==> src/rtl/analyzer_readback_fsm_pkg.sv <==
`default_nettype none
// ============================================================================
// Module      : analyzer_readback_fsm_pkg
// Description : Shared types and constants for the trace-buffer readback FSM.
// Revision    : 1.0 - initial release
// ============================================================================
package analyzer_readback_fsm_pkg;

    localparam int C_ADDR_BITS = 25;

    typedef enum logic [1:0] {
        ST_IDLE = 2'd0,
        ST_READ = 2'd1,
        ST_DONE = 2'd2
    } state_t;

    // A width of 32 yields all ones because the shift overflows to zero.
    function automatic logic [31:0] addr_mask(input int bits);
        return (32'd1 << bits) - 32'd1;
    endfunction

    localparam logic [31:0] C_ADDR_MASK = addr_mask(C_ADDR_BITS);

endpackage
`default_nettype wire

==> src/rtl/analyzer_readback_fsm.sv <==
`default_nettype none
// ============================================================================
// Module      : analyzer_readback_fsm
// Description : Walks trace-buffer addresses Begin..End (inclusive, wrapping)
//               issuing one read request per downstream grant.
// Revision    : 1.0 - initial release
// ============================================================================
module analyzer_readback_fsm
    import analyzer_readback_fsm_pkg::*;
#(
    parameter int ADDR_BITS = C_ADDR_BITS
) (
    input  logic        clk,
    input  logic        reset,
    input  logic        idle,
    input  logic        read_trace_data,
    input  logic [31:0] sampleNumber_Begin,
    input  logic [31:0] sampleNumber_End,
    input  logic        read_allowed,
    output logic        read_req,
    output logic [31:0] readSampleNumber
);

    localparam logic [31:0] c_mask = addr_mask(ADDR_BITS);

    state_t      r_state;
    logic        r_read_req;
    logic [31:0] r_addr;
    logic [31:0] r_end;

    always_ff @(posedge clk or posedge reset) begin
        if (reset) begin
            r_state    <= ST_IDLE;
            r_read_req <= 1'b0;
            r_addr     <= 32'd0;
            r_end      <= 32'd0;
        end else begin
            case (r_state)
                ST_IDLE: begin
                    r_read_req <= 1'b0;
                    if (idle && read_trace_data) begin
                        r_addr     <= sampleNumber_Begin & c_mask;
                        r_end      <= sampleNumber_End & c_mask;
                        r_read_req <= 1'b1;
                        r_state    <= ST_READ;
                    end
                end
                ST_READ: begin
                    // Sampler leaving idle wins over a coincident grant.
                    if (!idle) begin
                        r_read_req <= 1'b0;
                        r_state    <= ST_IDLE;
                    end else if (read_allowed) begin
                        if (r_addr == r_end) begin
                            r_read_req <= 1'b0;
                            r_state    <= ST_DONE;
                        end else begin
                            r_addr <= (r_addr + 32'd1) & c_mask;
                        end
                    end
                end
                ST_DONE: begin
                    r_read_req <= 1'b0;
                    r_state    <= ST_IDLE;
                end
                default: begin
                    r_read_req <= 1'b0;
                    r_state    <= ST_IDLE;
                end
            endcase
        end
    end

    assign read_req         = r_read_req;
    assign readSampleNumber = r_addr;

endmodule
`default_nettype wire

==> config.mk <==
export PLATFORM = ihp-sg13g2
export DESIGN_NAME = analyzer_readback_fsm
export DESIGN_NICKNAME = d
export VERILOG_FILES = /design/src/rtl/analyzer_readback_fsm_pkg.sv /design/src/rtl/analyzer_readback_fsm.sv
export SDC_FILE = /design/constraint.sdc
export NUM_CORES = 1
export LEC_CHECK = 0
export BUFFER_PORTS_ARGS = -buffer_cell sg13g2_buf_2
export CAP_MARGIN = 20
export CORE_MARGIN = 20
export CORE_UTILIZATION = 35
export CTS_CLUSTER_SIZE = 7
export DETAILED_ROUTE_END_ITERATION = 7
export PLACE_DENSITY = 0.56
export SLEW_MARGIN = 5
export SYNTH_ARGS = -nofsm -noshare
export SYNTH_HDL_FRONTEND = slang
export SYNTH_SLANG_ARGS = --single-unit
export TNS_END_PERCENT = 30
==> constraint.sdc <==
create_clock -name clk -period 3.8 [get_ports clk]
set_input_delay 0.38 -clock clk [delete_from_list [all_inputs] [get_ports clk]]
set_output_delay 0.38 -clock clk [all_outputs]
set_load 0.01 [all_outputs]
==> ihp-sg13g2_excerpts/config.mk <==
# From ihp-sg13g2/config.mk (excerpt)
# The design's config.mk overrides what is set with ?=.
export DONT_USE_CELLS += \
sg13g2_lgcp_1 \
sg13g2_sighold \
sg13g2_slgcp_1 \
sg13g2_dfrbp_2
export CORE_MARGIN ?= 17.5
export PLACE_DENSITY ?= 0.65
export MIN_ROUTING_LAYER    ?= Metal2
export MAX_ROUTING_LAYER    ?= Metal5
==> ihp-sg13g2_excerpts/tech.lef <==
# From ihp-sg13g2/lef/sg13g2_tech.lef (excerpt)
LAYER Metal2
  TYPE ROUTING ;
  DIRECTION VERTICAL ;
  PITCH 0.48 ;
  WIDTH 0.20 ;
END Metal2
LAYER Metal3
  TYPE ROUTING ;
  DIRECTION HORIZONTAL ;
  PITCH 0.42 ;
  WIDTH 0.20 ;
END Metal3
LAYER Metal4
  TYPE ROUTING ;
  DIRECTION VERTICAL ;
  PITCH 0.48 ;
  WIDTH 0.20 ;
END Metal4
LAYER Metal5
  TYPE ROUTING ;
  DIRECTION HORIZONTAL ;
  PITCH 0.42 ;
  WIDTH 0.20 ;
END Metal5
# From ihp-sg13g2/lef/sg13g2_stdcell.lef (excerpt)
SITE CoreSite
  CLASS CORE ;
  SIZE 0.48 BY 3.78 ;
END CoreSite
==> ihp-sg13g2_excerpts/setRC.tcl <==
# From ihp-sg13g2/setRC.tcl (excerpt)
# Resistance in kohm and capacitance in pF, per um of wire. Final timing uses extracted values instead.
set_layer_rc -layer Metal2 -resistance 2.53519E-03 -capacitance 1.69121E-04
set_layer_rc -layer Metal3 -resistance 1.54329E-03 -capacitance 1.82832E-04
set_layer_rc -layer Metal4 -resistance 6.31424E-04 -capacitance 1.66454E-04
set_layer_rc -layer Metal5 -resistance 6.84051E-04 -capacitance 8.57431E-05
set_wire_rc -signal -resistance 2.07259E-03 -capacitance 1.73072E-04
set_wire_rc -clock -resistance 2.48603E-03 -capacitance 1.44812E-04
==> ihp-sg13g2_excerpts/cells.lib <==
/* Excerpt of the cell library that the flow read, with its values unchanged. Cells: for some kinds
   of gate, the type with the most total area after synthesis of the first run. Some cells of the
   worst setup path after synthesis of the first run are included. Some of that path's arcs have
   their delay table, in full. Other cells, attributes and tables are omitted. */
/* ihp-sg13g2/lib/sg13g2_stdcell_typ_1p20V_25C.lib */
library (sg13g2_stdcell_typ_1p20V_25C) {
  delay_model : table_lookup;
  capacitive_load_unit (1,pf);
  leakage_power_unit : "1pW";
  time_unit : "1ns";
  voltage_unit : "1V";
  input_threshold_pct_fall : 50;
  input_threshold_pct_rise : 50;
  nom_temperature : 25;
  nom_voltage : 1.2;
  output_threshold_pct_fall : 50;
  output_threshold_pct_rise : 50;
  slew_lower_threshold_pct_fall : 20;
  slew_lower_threshold_pct_rise : 20;
  slew_upper_threshold_pct_fall : 80;
  slew_upper_threshold_pct_rise : 80;
  operating_conditions (sg13g2_stdcell_typ_1p20V_25C) {
    process : 1;
    temperature : 25;
    voltage : 1.2;
  }
  lu_table_template (TIMING_DELAY_7x7ds1) {
    variable_1 : input_net_transition;
    variable_2 : total_output_net_capacitance;
  }
  cell (sg13g2_a21oi_1) {
    area : 9.072;
    cell_leakage_power : 114.477;
    pin (Y) {
      direction : "output";
      function : "!((A1*A2)+B1)";
      max_capacitance : 0.3;
    }
    pin (A1) {
      direction : "input";
      capacitance : 0.00301392;
    }
    pin (A2) {
      direction : "input";
      capacitance : 0.00304949;
    }
    pin (B1) {
      direction : "input";
      capacitance : 0.00287829;
    }
  }
  cell (sg13g2_dfrbpq_1) {
    area : 48.9888;
    cell_leakage_power : 510.516;
    pin (Q) {
      direction : "output";
      function : "IQ";
      max_capacitance : 0.3;
      timing () {
        related_pin : "CLK";
        timing_sense : non_unate;
        timing_type : rising_edge;
        cell_rise (TIMING_DELAY_7x7ds1) {
          index_1 ("0.0186, 0.0966, 0.174, 0.3294, 0.6408, 1.263, 2.5074");
          index_2 ("0.001, 0.0234, 0.039, 0.0648, 0.108, 0.18, 0.3");
          values ( \
            "0.156312, 0.221556, 0.264872, 0.336742, 0.456284, 0.655461, 0.98727", \
            "0.193883, 0.259702, 0.303134, 0.374646, 0.494267, 0.693571, 1.02603", \
            "0.219552, 0.28525, 0.328671, 0.400172, 0.519756, 0.718981, 1.05283", \
            "0.258003, 0.323679, 0.367198, 0.438686, 0.558207, 0.75734, 1.0894", \
            "0.313349, 0.378983, 0.422406, 0.494019, 0.613563, 0.812697, 1.14462", \
            "0.389671, 0.455303, 0.498808, 0.570266, 0.689911, 0.889149, 1.22102", \
            "0.492522, 0.55849, 0.601935, 0.673454, 0.793027, 0.992345, 1.32417" \
          );
        }
      }
    }
    pin (CLK) {
      direction : "input";
      capacitance : 0.00276968;
    }
    pin (D) {
      direction : "input";
      capacitance : 0.00141962;
    }
    pin (RESET_B) {
      direction : "input";
      capacitance : 0.00508666;
    }
    ff (IQ,IQN) {
      clear : "RESET_B'";
      clocked_on : "CLK";
      next_state : "D";
    }
  }
  cell (sg13g2_mux2_1) {
    area : 18.144;
    cell_leakage_power : 246.339;
    pin (X) {
      direction : "output";
      function : "(!S*A0)+(S*A1)";
      max_capacitance : 0.3;
    }
    pin (A0) {
      direction : "input";
      capacitance : 0.00278055;
    }
    pin (A1) {
      direction : "input";
      capacitance : 0.00288461;
    }
    pin (S) {
      direction : "input";
      capacitance : 0.00505031;
    }
  }
  cell (sg13g2_nand4_1) {
    area : 10.8864;
    pin (Y) {
      direction : "output";
      function : "!(A*B*C*D)";
      max_capacitance : 0.3;
      timing () {
        related_pin : "B";
        timing_sense : negative_unate;
        timing_type : combinational;
        cell_fall (TIMING_DELAY_7x7ds1) {
          index_1 ("0.0186, 0.0966, 0.174, 0.3294, 0.6408, 1.263, 2.5074");
          index_2 ("0.001, 0.0234, 0.039, 0.0648, 0.108, 0.18, 0.3");
          values ( \
            "0.0712232, 0.249198, 0.371532, 0.573904, 0.912287, 1.4768, 2.41725", \
            "0.0971045, 0.281225, 0.404159, 0.607289, 0.945852, 1.51009, 2.45048", \
            "0.115536, 0.311595, 0.435433, 0.638403, 0.97753, 1.54208, 2.48256", \
            "0.142168, 0.366828, 0.495835, 0.701153, 1.0408, 1.60588, 2.54714", \
            "0.179651, 0.458491, 0.602686, 0.821321, 1.16821, 1.73442, 2.67545", \
            "0.235331, 0.597597, 0.774187, 1.02576, 1.4034, 1.98936, 2.93715", \
            "0.322433, 0.80121, 1.02814, 1.34115, 1.78887, 2.44142, 3.4374" \
          );
        }
      }
    }
    pin (A) {
      direction : "input";
      capacitance : 0.00287103;
    }
    pin (B) {
      direction : "input";
      capacitance : 0.00301034;
    }
    pin (C) {
      direction : "input";
      capacitance : 0.00302907;
    }
    pin (D) {
      direction : "input";
      capacitance : 0.00299934;
    }
  }
  cell (sg13g2_nor4_2) {
    area : 21.7728;
    pin (Y) {
      direction : "output";
      function : "!(A+B+C+D)";
      max_capacitance : 0.6;
      timing () {
        related_pin : "B";
        timing_sense : negative_unate;
        timing_type : combinational;
        cell_rise (TIMING_DELAY_7x7ds1) {
          index_1 ("0.0186, 0.0966, 0.174, 0.3294, 0.6408, 1.263, 2.5074");
          index_2 ("0.001, 0.0468, 0.078, 0.1296, 0.216, 0.36, 0.6");
          values ( \
            "0.106402, 0.381209, 0.565723, 0.870422, 1.38039, 2.23012, 3.64633", \
            "0.131772, 0.407908, 0.592791, 0.898184, 1.40872, 2.25888, 3.6756", \
            "0.148284, 0.429142, 0.614416, 0.91995, 1.43094, 2.28123, 3.69725", \
            "0.171035, 0.469407, 0.655678, 0.961455, 1.47611, 2.32276, 3.73989", \
            "0.198486, 0.541047, 0.735455, 1.04524, 1.55715, 2.40812, 3.82583", \
            "0.229612, 0.652975, 0.869757, 1.19948, 1.724, 2.5772, 3.99471", \
            "0.283305, 0.82364, 1.08197, 1.45514, 2.02385, 2.90841, 4.33699" \
          );
        }
      }
    }
    pin (A) {
      direction : "input";
      capacitance : 0.00575888;
    }
    pin (B) {
      direction : "input";
      capacitance : 0.00571716;
    }
    pin (C) {
      direction : "input";
      capacitance : 0.00567206;
    }
    pin (D) {
      direction : "input";
      capacitance : 0.00553397;
    }
  }
  cell (sg13g2_o21ai_1) {
    area : 9.072;
    cell_leakage_power : 126.64;
    pin (Y) {
      direction : "output";
      function : "!((A1+A2)*B1)";
      max_capacitance : 0.3;
    }
    pin (A1) {
      direction : "input";
      capacitance : 0.00337155;
    }
    pin (A2) {
      direction : "input";
      capacitance : 0.0033406;
    }
    pin (B1) {
      direction : "input";
      capacitance : 0.00320963;
    }
  }
}
* The excerpt's cells in the synthesized netlist of the first run
Cells by type:
- dfrbpq_1 | count 53, area of all instances 2596.4 µm²
- mux2_1 | count 25, area of all instances 453.6 µm²
- o21ai_1 | count 37, area of all instances 335.7 µm²
- a21oi_1 | count 24, area of all instances 217.7 µm²
- nand4_1 | count 10, area of all instances 108.9 µm²
- nor4_2 | count 2, area of all instances 43.5 µm²
- other types (23) | count 169, area of all instances 1685.0 µm²
- total | count 320, area of all instances 5440.9 µm²

* Cell delays on the worst setup path before layout of the first run
No wires, ideal clock.
Launch: path kind flip-flop to flip-flop, clock arrival at the launching flip-flop 0.0000 ns
Arcs:
- dfrbpq_1 | timing arc CLK->Q, transitions rise->rise, input transition 0.0000 ns, fanout 9, output load 0.0362 pF, arc delay 0.2480 ns
- nand4_1 | timing arc B->Y, transitions rise->fall, input transition 0.1544 ns, fanout 6, output load 0.0206 pF, arc delay 0.2801 ns
- nor4_2 | timing arc B->Y, transitions fall->rise, input transition 0.2612 ns, fanout 4, output load 0.0114 pF, arc delay 0.2270 ns
- nand4_1 | timing arc B->Y, transitions rise->fall, input transition 0.1724 ns, fanout 5, output load 0.0160 pF, arc delay 0.2467 ns
- or2_1 | timing arc B->X, transitions fall->fall, input transition 0.2177 ns, fanout 1, output load 0.0030 pF, arc delay 0.1559 ns
- a22oi_1 | timing arc B2->Y, transitions fall->rise, input transition 0.0340 ns, fanout 1, output load 0.0033 pF, arc delay 0.0681 ns
- o21ai_1 | timing arc B1->Y, transitions rise->fall, input transition 0.0685 ns, fanout 1, output load 0.0014 pF, arc delay 0.0459 ns
At the end point: data arrival time 1.2717 ns, required time 3.6782 ns, path slack 2.4065 ns

==> results of run 1 <==
-- routing by layer --
layer / wire length, um / GRT usage (%) / share of wire, % / up-vias
Metal1: - / - / - / 1372
Metal2: 6100 / 14.4 / 49 / 1150
Metal5: 0 / 0 / 0 / -
Metal4: 251 / 0 / 2.0 / 0
Metal3: 6020 / 11.1 / 49 / 48
-- cells in the mapped netlist (all sizes together) --
| cell | n | area (um2) |
|---|---|---|
| a21o | 3 | 38.1 |
| and2 | 10 | 90.7 |
| tielo | 1 | 7.26 |
| a22oi | 14 | 152 |
| and4 | 8 | 118 |
| and3 | 4 | 50.8 |
| nand2 | 15 | 109 |
| nand3 | 9 | 81.6 |
| buf | 23 | 225 |
| o21ai | 37 | 336 |
| xnor2 | 11 | 160 |
| nor3 | 7 | 63.5 |
| a21oi | 24 | 218 |
| nor2 | 17 | 123 |
| xor2 | 14 | 203 |
| nand3b | 1 | 12.7 |
| mux2 | 25 | 454 |
| dfrbpq | 53 | 2600 |
| nand2b | 4 | 36.3 |
| inv | 14 | 76.2 |
| nand4 | 10 | 109 |
| nor2b | 1 | 9.07 |
| or2 | 7 | 63.5 |
| nor4 | 8 | 109 |
-- worst reg2reg max path, delay by kind of cell, from the launching register on --
kind            cells  stage delay, ns
compound gates      2            0.26
buf+inv             3            0.62
flops               1            0.25
simple gates        3            0.60
xor+xnor            1            0.14
-- flip-flops by register name, indices dropped and copies added (netlist names) --
name,flops
r_state,2
r_end,25
read_req,1
readSampleNumber,25
-- power groups by stage --
stage | logic, W | registers (W) | clock network (W)
floorplan | 0.000223 | 0.00102 | 0
global route | 0.000411 | 0.00104 | 0.000241
finish | 0.000368 | 0.00102 | 0.000215
detailed placement | 0.000370 | 0.00103 | 0
CTS | 0.000373 | 0.00102 | 0.000223
global placement | 0.000366 | 0.00103 | 0
-- final cells by class --
type / instances / area, um2
clock buffers: 9 / 131
clock inverters: 3 / 16.3
fillers: 958 / 8710
inverters: 14 / 76.2
multi-input cells: 229 / 2540
flip-flops and latches: 53 / 2600
tie cells: 7 / 50.8
repair buffers: 107 / 922
-- final timing paths --
check	start	to	slack, ns	cells after the start
hold / removal	read_req	read_req	0.31	1
min in group asynchronous	reset	readSampleNumber[8]	0.44	2
max in group asynchronous	reset	readSampleNumber[3]	2.59	5
setup reg to reg	readSampleNumber[3]	readSampleNumber[4]	1.83	9
hold reg to reg	read_req	read_req	0.31	1
setup / recovery	readSampleNumber[3]	readSampleNumber[4]	1.83	9
-- cells by family after synthesis --
logic type                after synthesis
AOI/OAI and AO/OA                      78
xor gates and xnor gates               25
buffers and inverters                  37
DFF                                    53
muxes                                  25
other                                   1
and+or+nand+nor                       101
-- metrics by stage --
| stage | util [%] | cell area (um2) | total power [W] |
|---|---|---|---|
| after floorplan | - | 5480 | 0.00124 |
| after global placement | 41.1 | 6180 | 0.00140 |
| after detailed placement | 41.1 | 6180 | 0.00140 |
| after CTS | 42.1 | 6330 | 0.00162 |
| after global routing | 42.1 | 6330 | 0.00169 |
| final | 42.1 | 6330 | 0.00160 |
==> flow_summary.yaml, run 1 <==
status:
  status: "finished clean"
setup_path:
  arrival_ns: 2.10
  cp_max_fo: 8
  cp_top_family: "buffers and inverters"
  crit_top_cell: "buf_1"
  critPathBufInv: 3
  path_cells: "xor2_1, nor4_1, nand4_1, o21ai_1, buf_1, buf_1, buf_1, or2_1, o21ai_1"
  worst_setup_path_start_kind: "register"
  crit_slowest_cell: "dfrbpq_1"
  setup.worst_path.class: "reg2reg"
  critPathRequiredTime_ns: 3.93
  cpPeakStageDelay_ns: 0.25
  critPathCaptureType: "register"
synth:
  syn-mean-instance-area_um2: 17.0
  ys_seq_area_share_pct: 47.7
  synth_comb_area_leader: "simple AND/OR/NAND/NOR gates"
  synth_xor_area_share_pct: 6.67
  synth-compound-area-share_pct: 13.7
  synthMuxAreaShare_pct: 8.34
  synth-simple-area-share_pct: 17.9
  syn_area_mm2: 0.00544
  synth_warnings: 1
  synthCells: 320
  synth_cell_types: 29
  synth_seq_cells: 53
clocking:
  clock_path_buffers: 2
  cts_tree: "done"
  cts_resized: 0
  cts_setup_buffers: 0
  h-tree-depth: 3
  clk_pin_slew_ns: 0.05
  clock_latency_ns: 0.24
  cts_buffers: 9
  ctsHoldBuffers: 0
  cts.sinks: 53
  root_buffer: "buf_4"
sta:
  hold_viol_final: 0
  worstMarginPinSlew_ns: 0.372
  rsz0062_at_grt: "false"
  layout_min_cycle_time_ns: 1.97
  fin_crit_sh_pct: 52.0
  holdWs_ns: 0.314
  drv_fanout: 0
  timing.setup.tns_ns: 0
  finalWorstSetupSlack_ns: 1.83
  fmax_ghz: 0.506
  setup_violations: 0
  report.final.slew_viol_count: 0
  fin_skew_ns: 0.00413
  relSlewSlack_pct: 85.2
power_and_ir_drop:
  combPwrFrac_pct: 23.0
  internal_power_w: 0.00119
  peakVddDrop_mv: 2.66
  power_density_mw_per_mm2: 253
  p_leak_nw: 569
  switching_share_pct: 25.8
  p_seq_share_pct: 63.6
  p_switching_w: 0.000414
  p_clk_share_pct: 13.4
min_path:
  hold_path.class: "reg2reg"
grt:
  grt_pass1_vias: 2700
  gr-total-overflow: 0
  antenna_found_initial: 0
  grt_start_max_net_pins: 9
  grt_pass1_wl_um: 18700
  track_usage_pct: 6.29
floorplanning:
  fp-row-count: 32
  ios: 102
  die_x_um: 165
  core_area_mm2: 0.0150
  start_util_pct: 36.2
  tapCellCount: 0
  fp.dieH_um: 165
  die_area_mm2: 0.0271
detailed_routing:
  drt_iter0_drc: 120
  wirelength_um: 12400
  via_per_inst: 6.09
  wl_per_cell_um: 29.3
  antenna_left: 0
  drcViolationCount: 0
  drtPass1Iterations: 5
  vias: 2570
final_layout:
  n_antenna_cell: 0
  syn2layout_area_growth_pct: 16.3
  layout_common_cells: "buf_2 (80), dfrbpq_1 (53), o21ai_1 (37)"
  layout-drive-gt1-share_pct: 21.8
  layout.nets: 490
  mostFrequentLayoutCell: "buf_2"
  fin_cells: 422
placement:
  gp_routability_congestion: 0.517
  port_buffers: 80
  dp.final_hpwl_um: 10100
  placedCellCount: 410
  dp_slack_ns: 1.84
run:
  drv_cap: 0
No activity file was read; power rests on OpenSTA's default activity.
==> run 2: changes to the inputs <==
--- a/config.mk
+++ b/config.mk
@@ -5,13 +5,14 @@
 export SDC_FILE = /design/constraint.sdc
 export NUM_CORES = 1
 export LEC_CHECK = 0
+export ABC_AREA = 1
 export BUFFER_PORTS_ARGS = -buffer_cell sg13g2_buf_2
 export CAP_MARGIN = 20
 export CORE_MARGIN = 20
 export CORE_UTILIZATION = 35
 export CTS_CLUSTER_SIZE = 7
 export DETAILED_ROUTE_END_ITERATION = 7
-export PLACE_DENSITY = 0.56
+export PLACE_DENSITY = 0.58
 export SLEW_MARGIN = 5
 export SYNTH_ARGS = -nofsm -noshare
 export SYNTH_HDL_FRONTEND = slang
==> constraint.sdc (replaced) <==
create_clock -name clk -period 1.8 [get_ports clk]
set_input_delay 0.18 -clock clk [delete_from_list [all_inputs] [get_ports clk]]
set_output_delay 0.18 -clock clk [all_outputs]
set_load 0.01 [all_outputs]
==> run 2 against run 1 <==
  * The run now ends with setup timing unresolved
  * Combinational power rose by 140%
  * Clock skew grew 0.00085 ns
  * Setup slack worse by 1.9 ns
  * Synthesized area fell by 3.1%
  * Routed wire length is 5.9% lower
  * Sequential share of layout area down 1.5 points
  * Sequential power increased by 100%
  * Highest routed layer unchanged
  * Via count is 3.3% lower
  * Flip-flop and latch count is the same
  * Critical endpoint is now readSampleNumber[20]
  * Total power up 110%
  * First-iteration DRC count is 5.8% lower
==> flow_summary.yaml, run 2 <==
floorplanning:
  fp-row-count: 31
  fp.dieH_um: 163
  die_area_mm2: 0.0265
  die_x_um: 163
  core_area_mm2: 0.0143
  tapCellCount: 0
  start_util_pct: 36.7
  ios: 102
detailed_routing:
  via_per_inst: 5.30
  antenna_left: 0
  vias: 2484
  drcViolationCount: 0
  wl_per_cell_um: 24.8
  drt_iter0_drc: 113
  drtPass1Iterations: 4
  wirelength_um: 11600
sta:
  relSlewSlack_pct: 89.4
  drv_fanout: 0
  layout_min_cycle_time_ns: 1.84
  hold_viol_final: 0
  holdWs_ns: 0.119
  fin_crit_sh_pct: 102
  setup_violations: 4
  finalWorstSetupSlack_ns: -0.0380
  rsz0062_at_grt: "true"
  worstMarginPinSlew_ns: 0.266
  fmax_ghz: 0.544
  report.final.slew_viol_count: 0
  fin_skew_ns: 0.00497
  timing.setup.tns_ns: -0.123
clocking:
  ctsHoldBuffers: 0
  clk_pin_slew_ns: 0.05
  cts_tree: "done"
  clock_path_buffers: 2
  cts.sinks: 53
  clock_latency_ns: 0.23
  h-tree-depth: 3
  root_buffer: "buf_4"
  cts_buffers: 9
power_and_ir_drop:
  combPwrFrac_pct: 26.2
  p_clk_share_pct: 12.8
  totalPowerFinal_w: 0.00339
  peakVddDrop_mv: 6.33
  power_density_mw_per_mm2: 516
  p_switching_w: 0.000841
  p_leak_nw: 508
  internal_power_w: 0.00255
  p_seq_share_pct: 60.9
  switching_share_pct: 24.8
grt:
  use_metal2_pct: 14.3
  gr-total-overflow: 0
  grt_start_max_net_pins: 9
  metal3_usage_pct: 10.2
  grt_pass1_vias: 2714
  busiest_layer: "Metal2"
  antenna_found_initial: 0
  track_usage_pct: 6.02
  grt_pass1_wl_um: 17600
  grt_use_metal4_pct: 0
synth:
  synth_cell_types: 29
  synth_area_leader_cell: "dfrbpq_1"
  syn_area_mm2: 0.00527
  syn-mean-instance-area_um2: 16.2
  ys_seq_area_share_pct: 49.3
  synth_commonest_cells: "dfrbpq_1 (53), inv_1 (41), nand2_1 (38)"
  synthMuxAreaShare_pct: 7.92
  synth_top_cell_area_share_pct: 49.3
  yosysMostFrequentCell: "dfrbpq_1"
  synthCells: 326
  synth_comb_area_leader: "simple AND/OR/NAND/NOR gates"
  synth_warnings: 1
  synthTopCellsByArea: "dfrbpq_1 (49%), mux2_1 (7.9%), nand2_1 (5.2%), inv_1 (4.2%), a21oi_1 (4.1%)"
  synth_seq_cells: 53
  synth-compound-area-share_pct: 10.5
  synth-simple-area-share_pct: 17.9
  synth_ff_type: "dfrbpq_1"
  synth_xor_area_share_pct: 6.33
placement:
  dp.final_hpwl_um: 9750
  gp_routability_congestion: 0.505
  port_buffers: 80
  placedCellCount: 450
final_layout:
  mostFrequentLayoutCell: "buf_2"
  layout.nets: 537
  layout_common_cells: "buf_2 (83), buf_1 (56), dfrbpq_1 (52)"
  fin_cells: 469
  syn2layout_area_growth_pct: 24.6
  n_antenna_cell: 0
  layout-drive-gt1-share_pct: 24.5
status:
  status: "complete, but fails checks"
  violations: "setup timing"
run:
  drv_cap: 0
setup_path:
  setup.worst_path.class: "reg2reg"
  arrival_ns: 1.94
  worst_setup_path_start_kind: "register"
  critPathCaptureType: "register"
  critPathRequiredTime_ns: 1.90
  cp_max_fo: 4
min_path:
  hold_path.class: "in2reg"
run 2: cell count changes after synthesis, sizes merged, moves of 8 or more:
cell	change
inv	+28
o21ai	-17
and2	-9
nand2	+24
and4	-8
run 2: layer usage:
metal   part of all wire (%)  vias to the layer above  wire length, um
Metal1                     -                     1386                -
Metal4                   1.4                        0              168
Metal2                    50                     1070             5870
Metal5                     0                        -                0
Metal3                    48                       28             5600
run 2: critical path: stages, from the launching register on:
cell and delay (ns):
dfrbpq_2 0.20, nand2_2 0.06, nor3_2 0.08, nand4_1 0.17, nor3_2 0.12, nand4_1 0.16, nor3_2 0.12, nand3_1 0.13
nor3_2 0.10, nand3_1 0.12, buf_1 0.12, buf_1 0.08, xnor2_1 0.09, a21o_1 0.11, o21ai_1 0.04
run 2: cell families after synthesis:
group / Yosys count
flip-flops: 53
XOR/XNOR: 23
AO/OA/AOI/OAI: 57
AND/OR/NAND/NOR: 108
other: 1
multiplexers: 23
buffers and inverters: 61
run 2: path summary, 6_finish.rpt:
| path | slack, ns | cells after the start | start | end |
|---|---|---|---|---|
| setup / recovery | -0.04 | 14 | readSampleNumber[1] | readSampleNumber[20] |
| hold / removal | 0.12 | 3 | idle | r_state[1] |
| setup reg to reg | -0.04 | 14 | readSampleNumber[1] | readSampleNumber[20] |
| hold reg to reg | 0.31 | 2 | read_req | read_req |
| max in group asynchronous | 1.10 | 4 | reset | r_end[6] |
| min in group asynchronous | 0.20 | 2 | reset | r_end[18] |
run 2: cell type report:
type                            count  area, um2
Clock buffer                        9        131
Multi-Input combinational cell    211       2290
Fill cell                         919       7770
Tie cell                            7       50.8
Sequential cell                    53       2600
Clock inverter                      3       16.3
Inverter                           42        234
Timing Repair Buffer              144       1250
run 2: per-stage QoR:
step	utilization [%]	worst slack, ns	area [um2]
3_3_place_gp	44.0	-0.000379	6320
2_1_floorplan	-	-0.269	5310
3_5_place_dp	44.0	-0.0539	6320
4_1_cts	45.8	-0.0750	6560
5_1_grt	45.8	-0.294	6570
6_report	45.8	-0.0380	6570
run 2: timing repair:
action / in CTS / in global routing
setup endpoints to repair: 8 / 25
pin swaps: 1 / 6
gates resized for setup: 6 / 10
setup buffers: 11 / 2
run 2: power by group through the flow:
stage               Clock (W)  Sequential (W)  Combinational, W
global route         0.000493         0.00209          0.000995
CTS                  0.000453         0.00207          0.000896
finish               0.000435         0.00207          0.000889
detailed placement          0         0.00209          0.000884
global placement            0         0.00208          0.000878
floorplan                   0         0.00212          0.000469
==> run 3: changes to the inputs <==
--- a/config.mk
+++ b/config.mk
@@ -8,12 +8,14 @@
 export ABC_AREA = 1
 export BUFFER_PORTS_ARGS = -buffer_cell sg13g2_buf_2
 export CAP_MARGIN = 20
+export CORE_ASPECT_RATIO = 0.9
 export CORE_MARGIN = 20
 export CORE_UTILIZATION = 35
+export CTS_BUF_LIST = sg13g2_buf_8
 export CTS_CLUSTER_SIZE = 7
 export DETAILED_ROUTE_END_ITERATION = 7
 export PLACE_DENSITY = 0.58
-export SLEW_MARGIN = 5
+export SLEW_MARGIN = 20
 export SYNTH_ARGS = -nofsm -noshare
 export SYNTH_HDL_FRONTEND = slang
 export SYNTH_SLANG_ARGS = --single-unit
==> run 3 against run 2 <==
  * The run still ends with setup timing unresolved
  * Flip-flop and latch count unchanged
  * Hold slack better by 0.060 ns
  * Combinational power fell by 4.7%
  * Sequential power barely moved
  * Cell count fell by 1.7%
  * Clock skew down 0.0014 ns
  * Die area about the same
  * Largest cell class unchanged
  * Largest power group unchanged
==> flow_summary.yaml, run 3 (same netlist as run 2, synthesis figures left out) <==
status:
  status: "complete, but fails checks"
  violations: "setup timing"
power_and_ir_drop:
  peakVddDrop_mv: 4.97
  combPwrFrac_pct: 23.5
  p_seq_share_pct: 58.1
  power_density_mw_per_mm2: 550
  totalPowerFinal_w: 0.00360
  internal_power_w: 0.00272
  p_leak_nw: 533
  switching_share_pct: 24.3
  p_switching_w: 0.000876
  p_clk_share_pct: 18.4
floorplanning:
  die_area_mm2: 0.0265
  core_area_mm2: 0.0146
  fp-row-count: 30
  ios: 102
  fp.dieH_um: 156
  die_x_um: 169
  tapCellCount: 0
  start_util_pct: 36.0
sta:
  drv_fanout: 0
  worstMarginPinSlew_ns: 0.256
  relSlewSlack_pct: 89.8
  finalWorstSetupSlack_ns: -0.0497
  report.final.slew_viol_count: 0
  timing.setup.tns_ns: -0.155
  setup_violations: 5
  rsz0062_at_grt: "true"
  fin_crit_sh_pct: 103
  layout_min_cycle_time_ns: 1.85
  hold_viol_final: 0
  fmax_ghz: 0.541
  fin_skew_ns: 0.00356
clocking:
  root_buffer: "buf_8"
  cts_buffers: 9
  clock_latency_ns: 0.18
  clk_pin_slew_ns: 0.03
  clock_path_buffers: 2
  h-tree-depth: 3
  cts_tree: "done"
  ctsHoldBuffers: 0
  cts.sinks: 53
grt:
  grt_pass1_wl_um: 17900
  track_usage_pct: 6.15
  gr-total-overflow: 0
  antenna_found_initial: 0
  grt_start_max_net_pins: 9
  grt_pass1_vias: 2705
placement:
  dp.final_hpwl_um: 9630
  gp_routability_congestion: 0.519
  placed_area_mm2: 0.00622
  port_buffers: 80
final_layout:
  final_util_pct: 44.7
  mostFrequentLayoutCell: "buf_2"
  syn2layout_area_growth_pct: 24.1
  layout_common_cells: "buf_2 (88), dfrbpq_1 (51), buf_1 (48)"
  n_antenna_cell: 0
  final_cell_area_mm2: 0.00654
  layout.nets: 529
  layout-drive-gt1-share_pct: 24.7
detailed_routing:
  antenna_left: 0
  drt_iter0_drc: 90
  vias: 2459
  drcViolationCount: 0
  wirelength_um: 11700
  drtPass1Iterations: 4
  wl_per_cell_um: 25.4
  via_per_inst: 5.33
min_path:
  hold_path.class: "in2reg"
run:
  drv_cap: 0
setup_path:
  cp_max_fo: 4
  critPathCaptureType: "register"
  setup.worst_path.class: "reg2reg"
  worst_setup_path_start_kind: "register"
  arrival_ns: 1.90
  critPathRequiredTime_ns: 1.85
run 3: cell count changes in the layout (fill, tap and decap cells not counted):
cell      previous run  this run
a21oi_1             22        23
a21oi_2              2         1
buf_1               56        48
buf_2               83        88
buf_4               12         0
buf_8                2         9
dfrbpq_1            52        51
dfrbpq_2             1         2
inv_1               42        43
inv_2                3         2
run 3: metal layers:
metal | wire [um] | share of wire, % | vias up | global-route usage, %
Metal1 | - | - | 1383 | -
Metal2 | 5930 | 51 | 1052 | 14.6
Metal3 | 5640 | 48 | 24 | 10.5
Metal4 | 151 | 1.3 | 0 | 0
Metal5 | 0 | 0 | - | 0
run 3: path summary, 6_finish.rpt:
path                            slack (ns)           startpoint                    to  cells after the start
worst min-delay path                  0.18                 idle            r_state[1]                      3
worst max register to register       -0.05  readSampleNumber[1]  readSampleNumber[22]                     15
min in group asynchronous             0.38                reset              r_end[4]                      2
max in group asynchronous             0.96                reset             r_end[16]                      4
worst max-delay path                 -0.05  readSampleNumber[1]  readSampleNumber[22]                     15
worst min register to register        0.30             read_req              read_req                      2
run 3: worst max-delay path: stages (launching register included):
cell and delay (ns):
dfrbpq_2 0.19, nand2_2 0.06, nor3_2 0.09, nand4_1 0.19, nor3_2 0.12, nand4_1 0.16, nor3_2 0.12, nand3_1 0.14
nor3_2 0.11, nand3_1 0.13, buf_2 0.13, nor2_2 0.07, nor2_2 0.04, o21ai_1 0.09, nand2b_1 0.07, o21ai_1 0.04
run 3: repair_timing:
action | 4_1_cts | 5_1_grt
pin swaps | 1 | 2
setup buffers | 10 | 0
endpoints found under the setup margin | 11 | 25
resized for setup | 5 | 8
run 3: metrics by stage:
step / setup slack (ns) / std cells / hold slack, ns
finish: -0.0497 / 461 / 0.179
global route: -0.228 / 461 / 0.169
global placement: -0.00452 / 442 / 0.289
CTS: -0.0622 / 464 / 0.167
detailed placement: -0.0571 / 442 / 0.290
floorplan: -0.269 / 332 / 0.267
run 3: layout make-up:
cell class	instances	area, um2
Clock buffer	9	212
Clock inverter	3	16.3
Inverter	42	232
Timing Repair Buffer	136	1150
Fill cell	943	8100
Multi-Input combinational cell	211	2280
Sequential cell	53	2600
Tie cell	7	50.8
run 3: power by group through the flow:
stage	Sequential [W]	Combinational [W]	Clock, W
final	0.00209	0.000847	0.000662
after global routing	0.00212	0.000947	0.000719
after CTS	0.00209	0.000854	0.000681
after detailed placement	0.00211	0.000842	0
after global placement	0.00210	0.000832	0
after floorplan	0.00212	0.000469	0
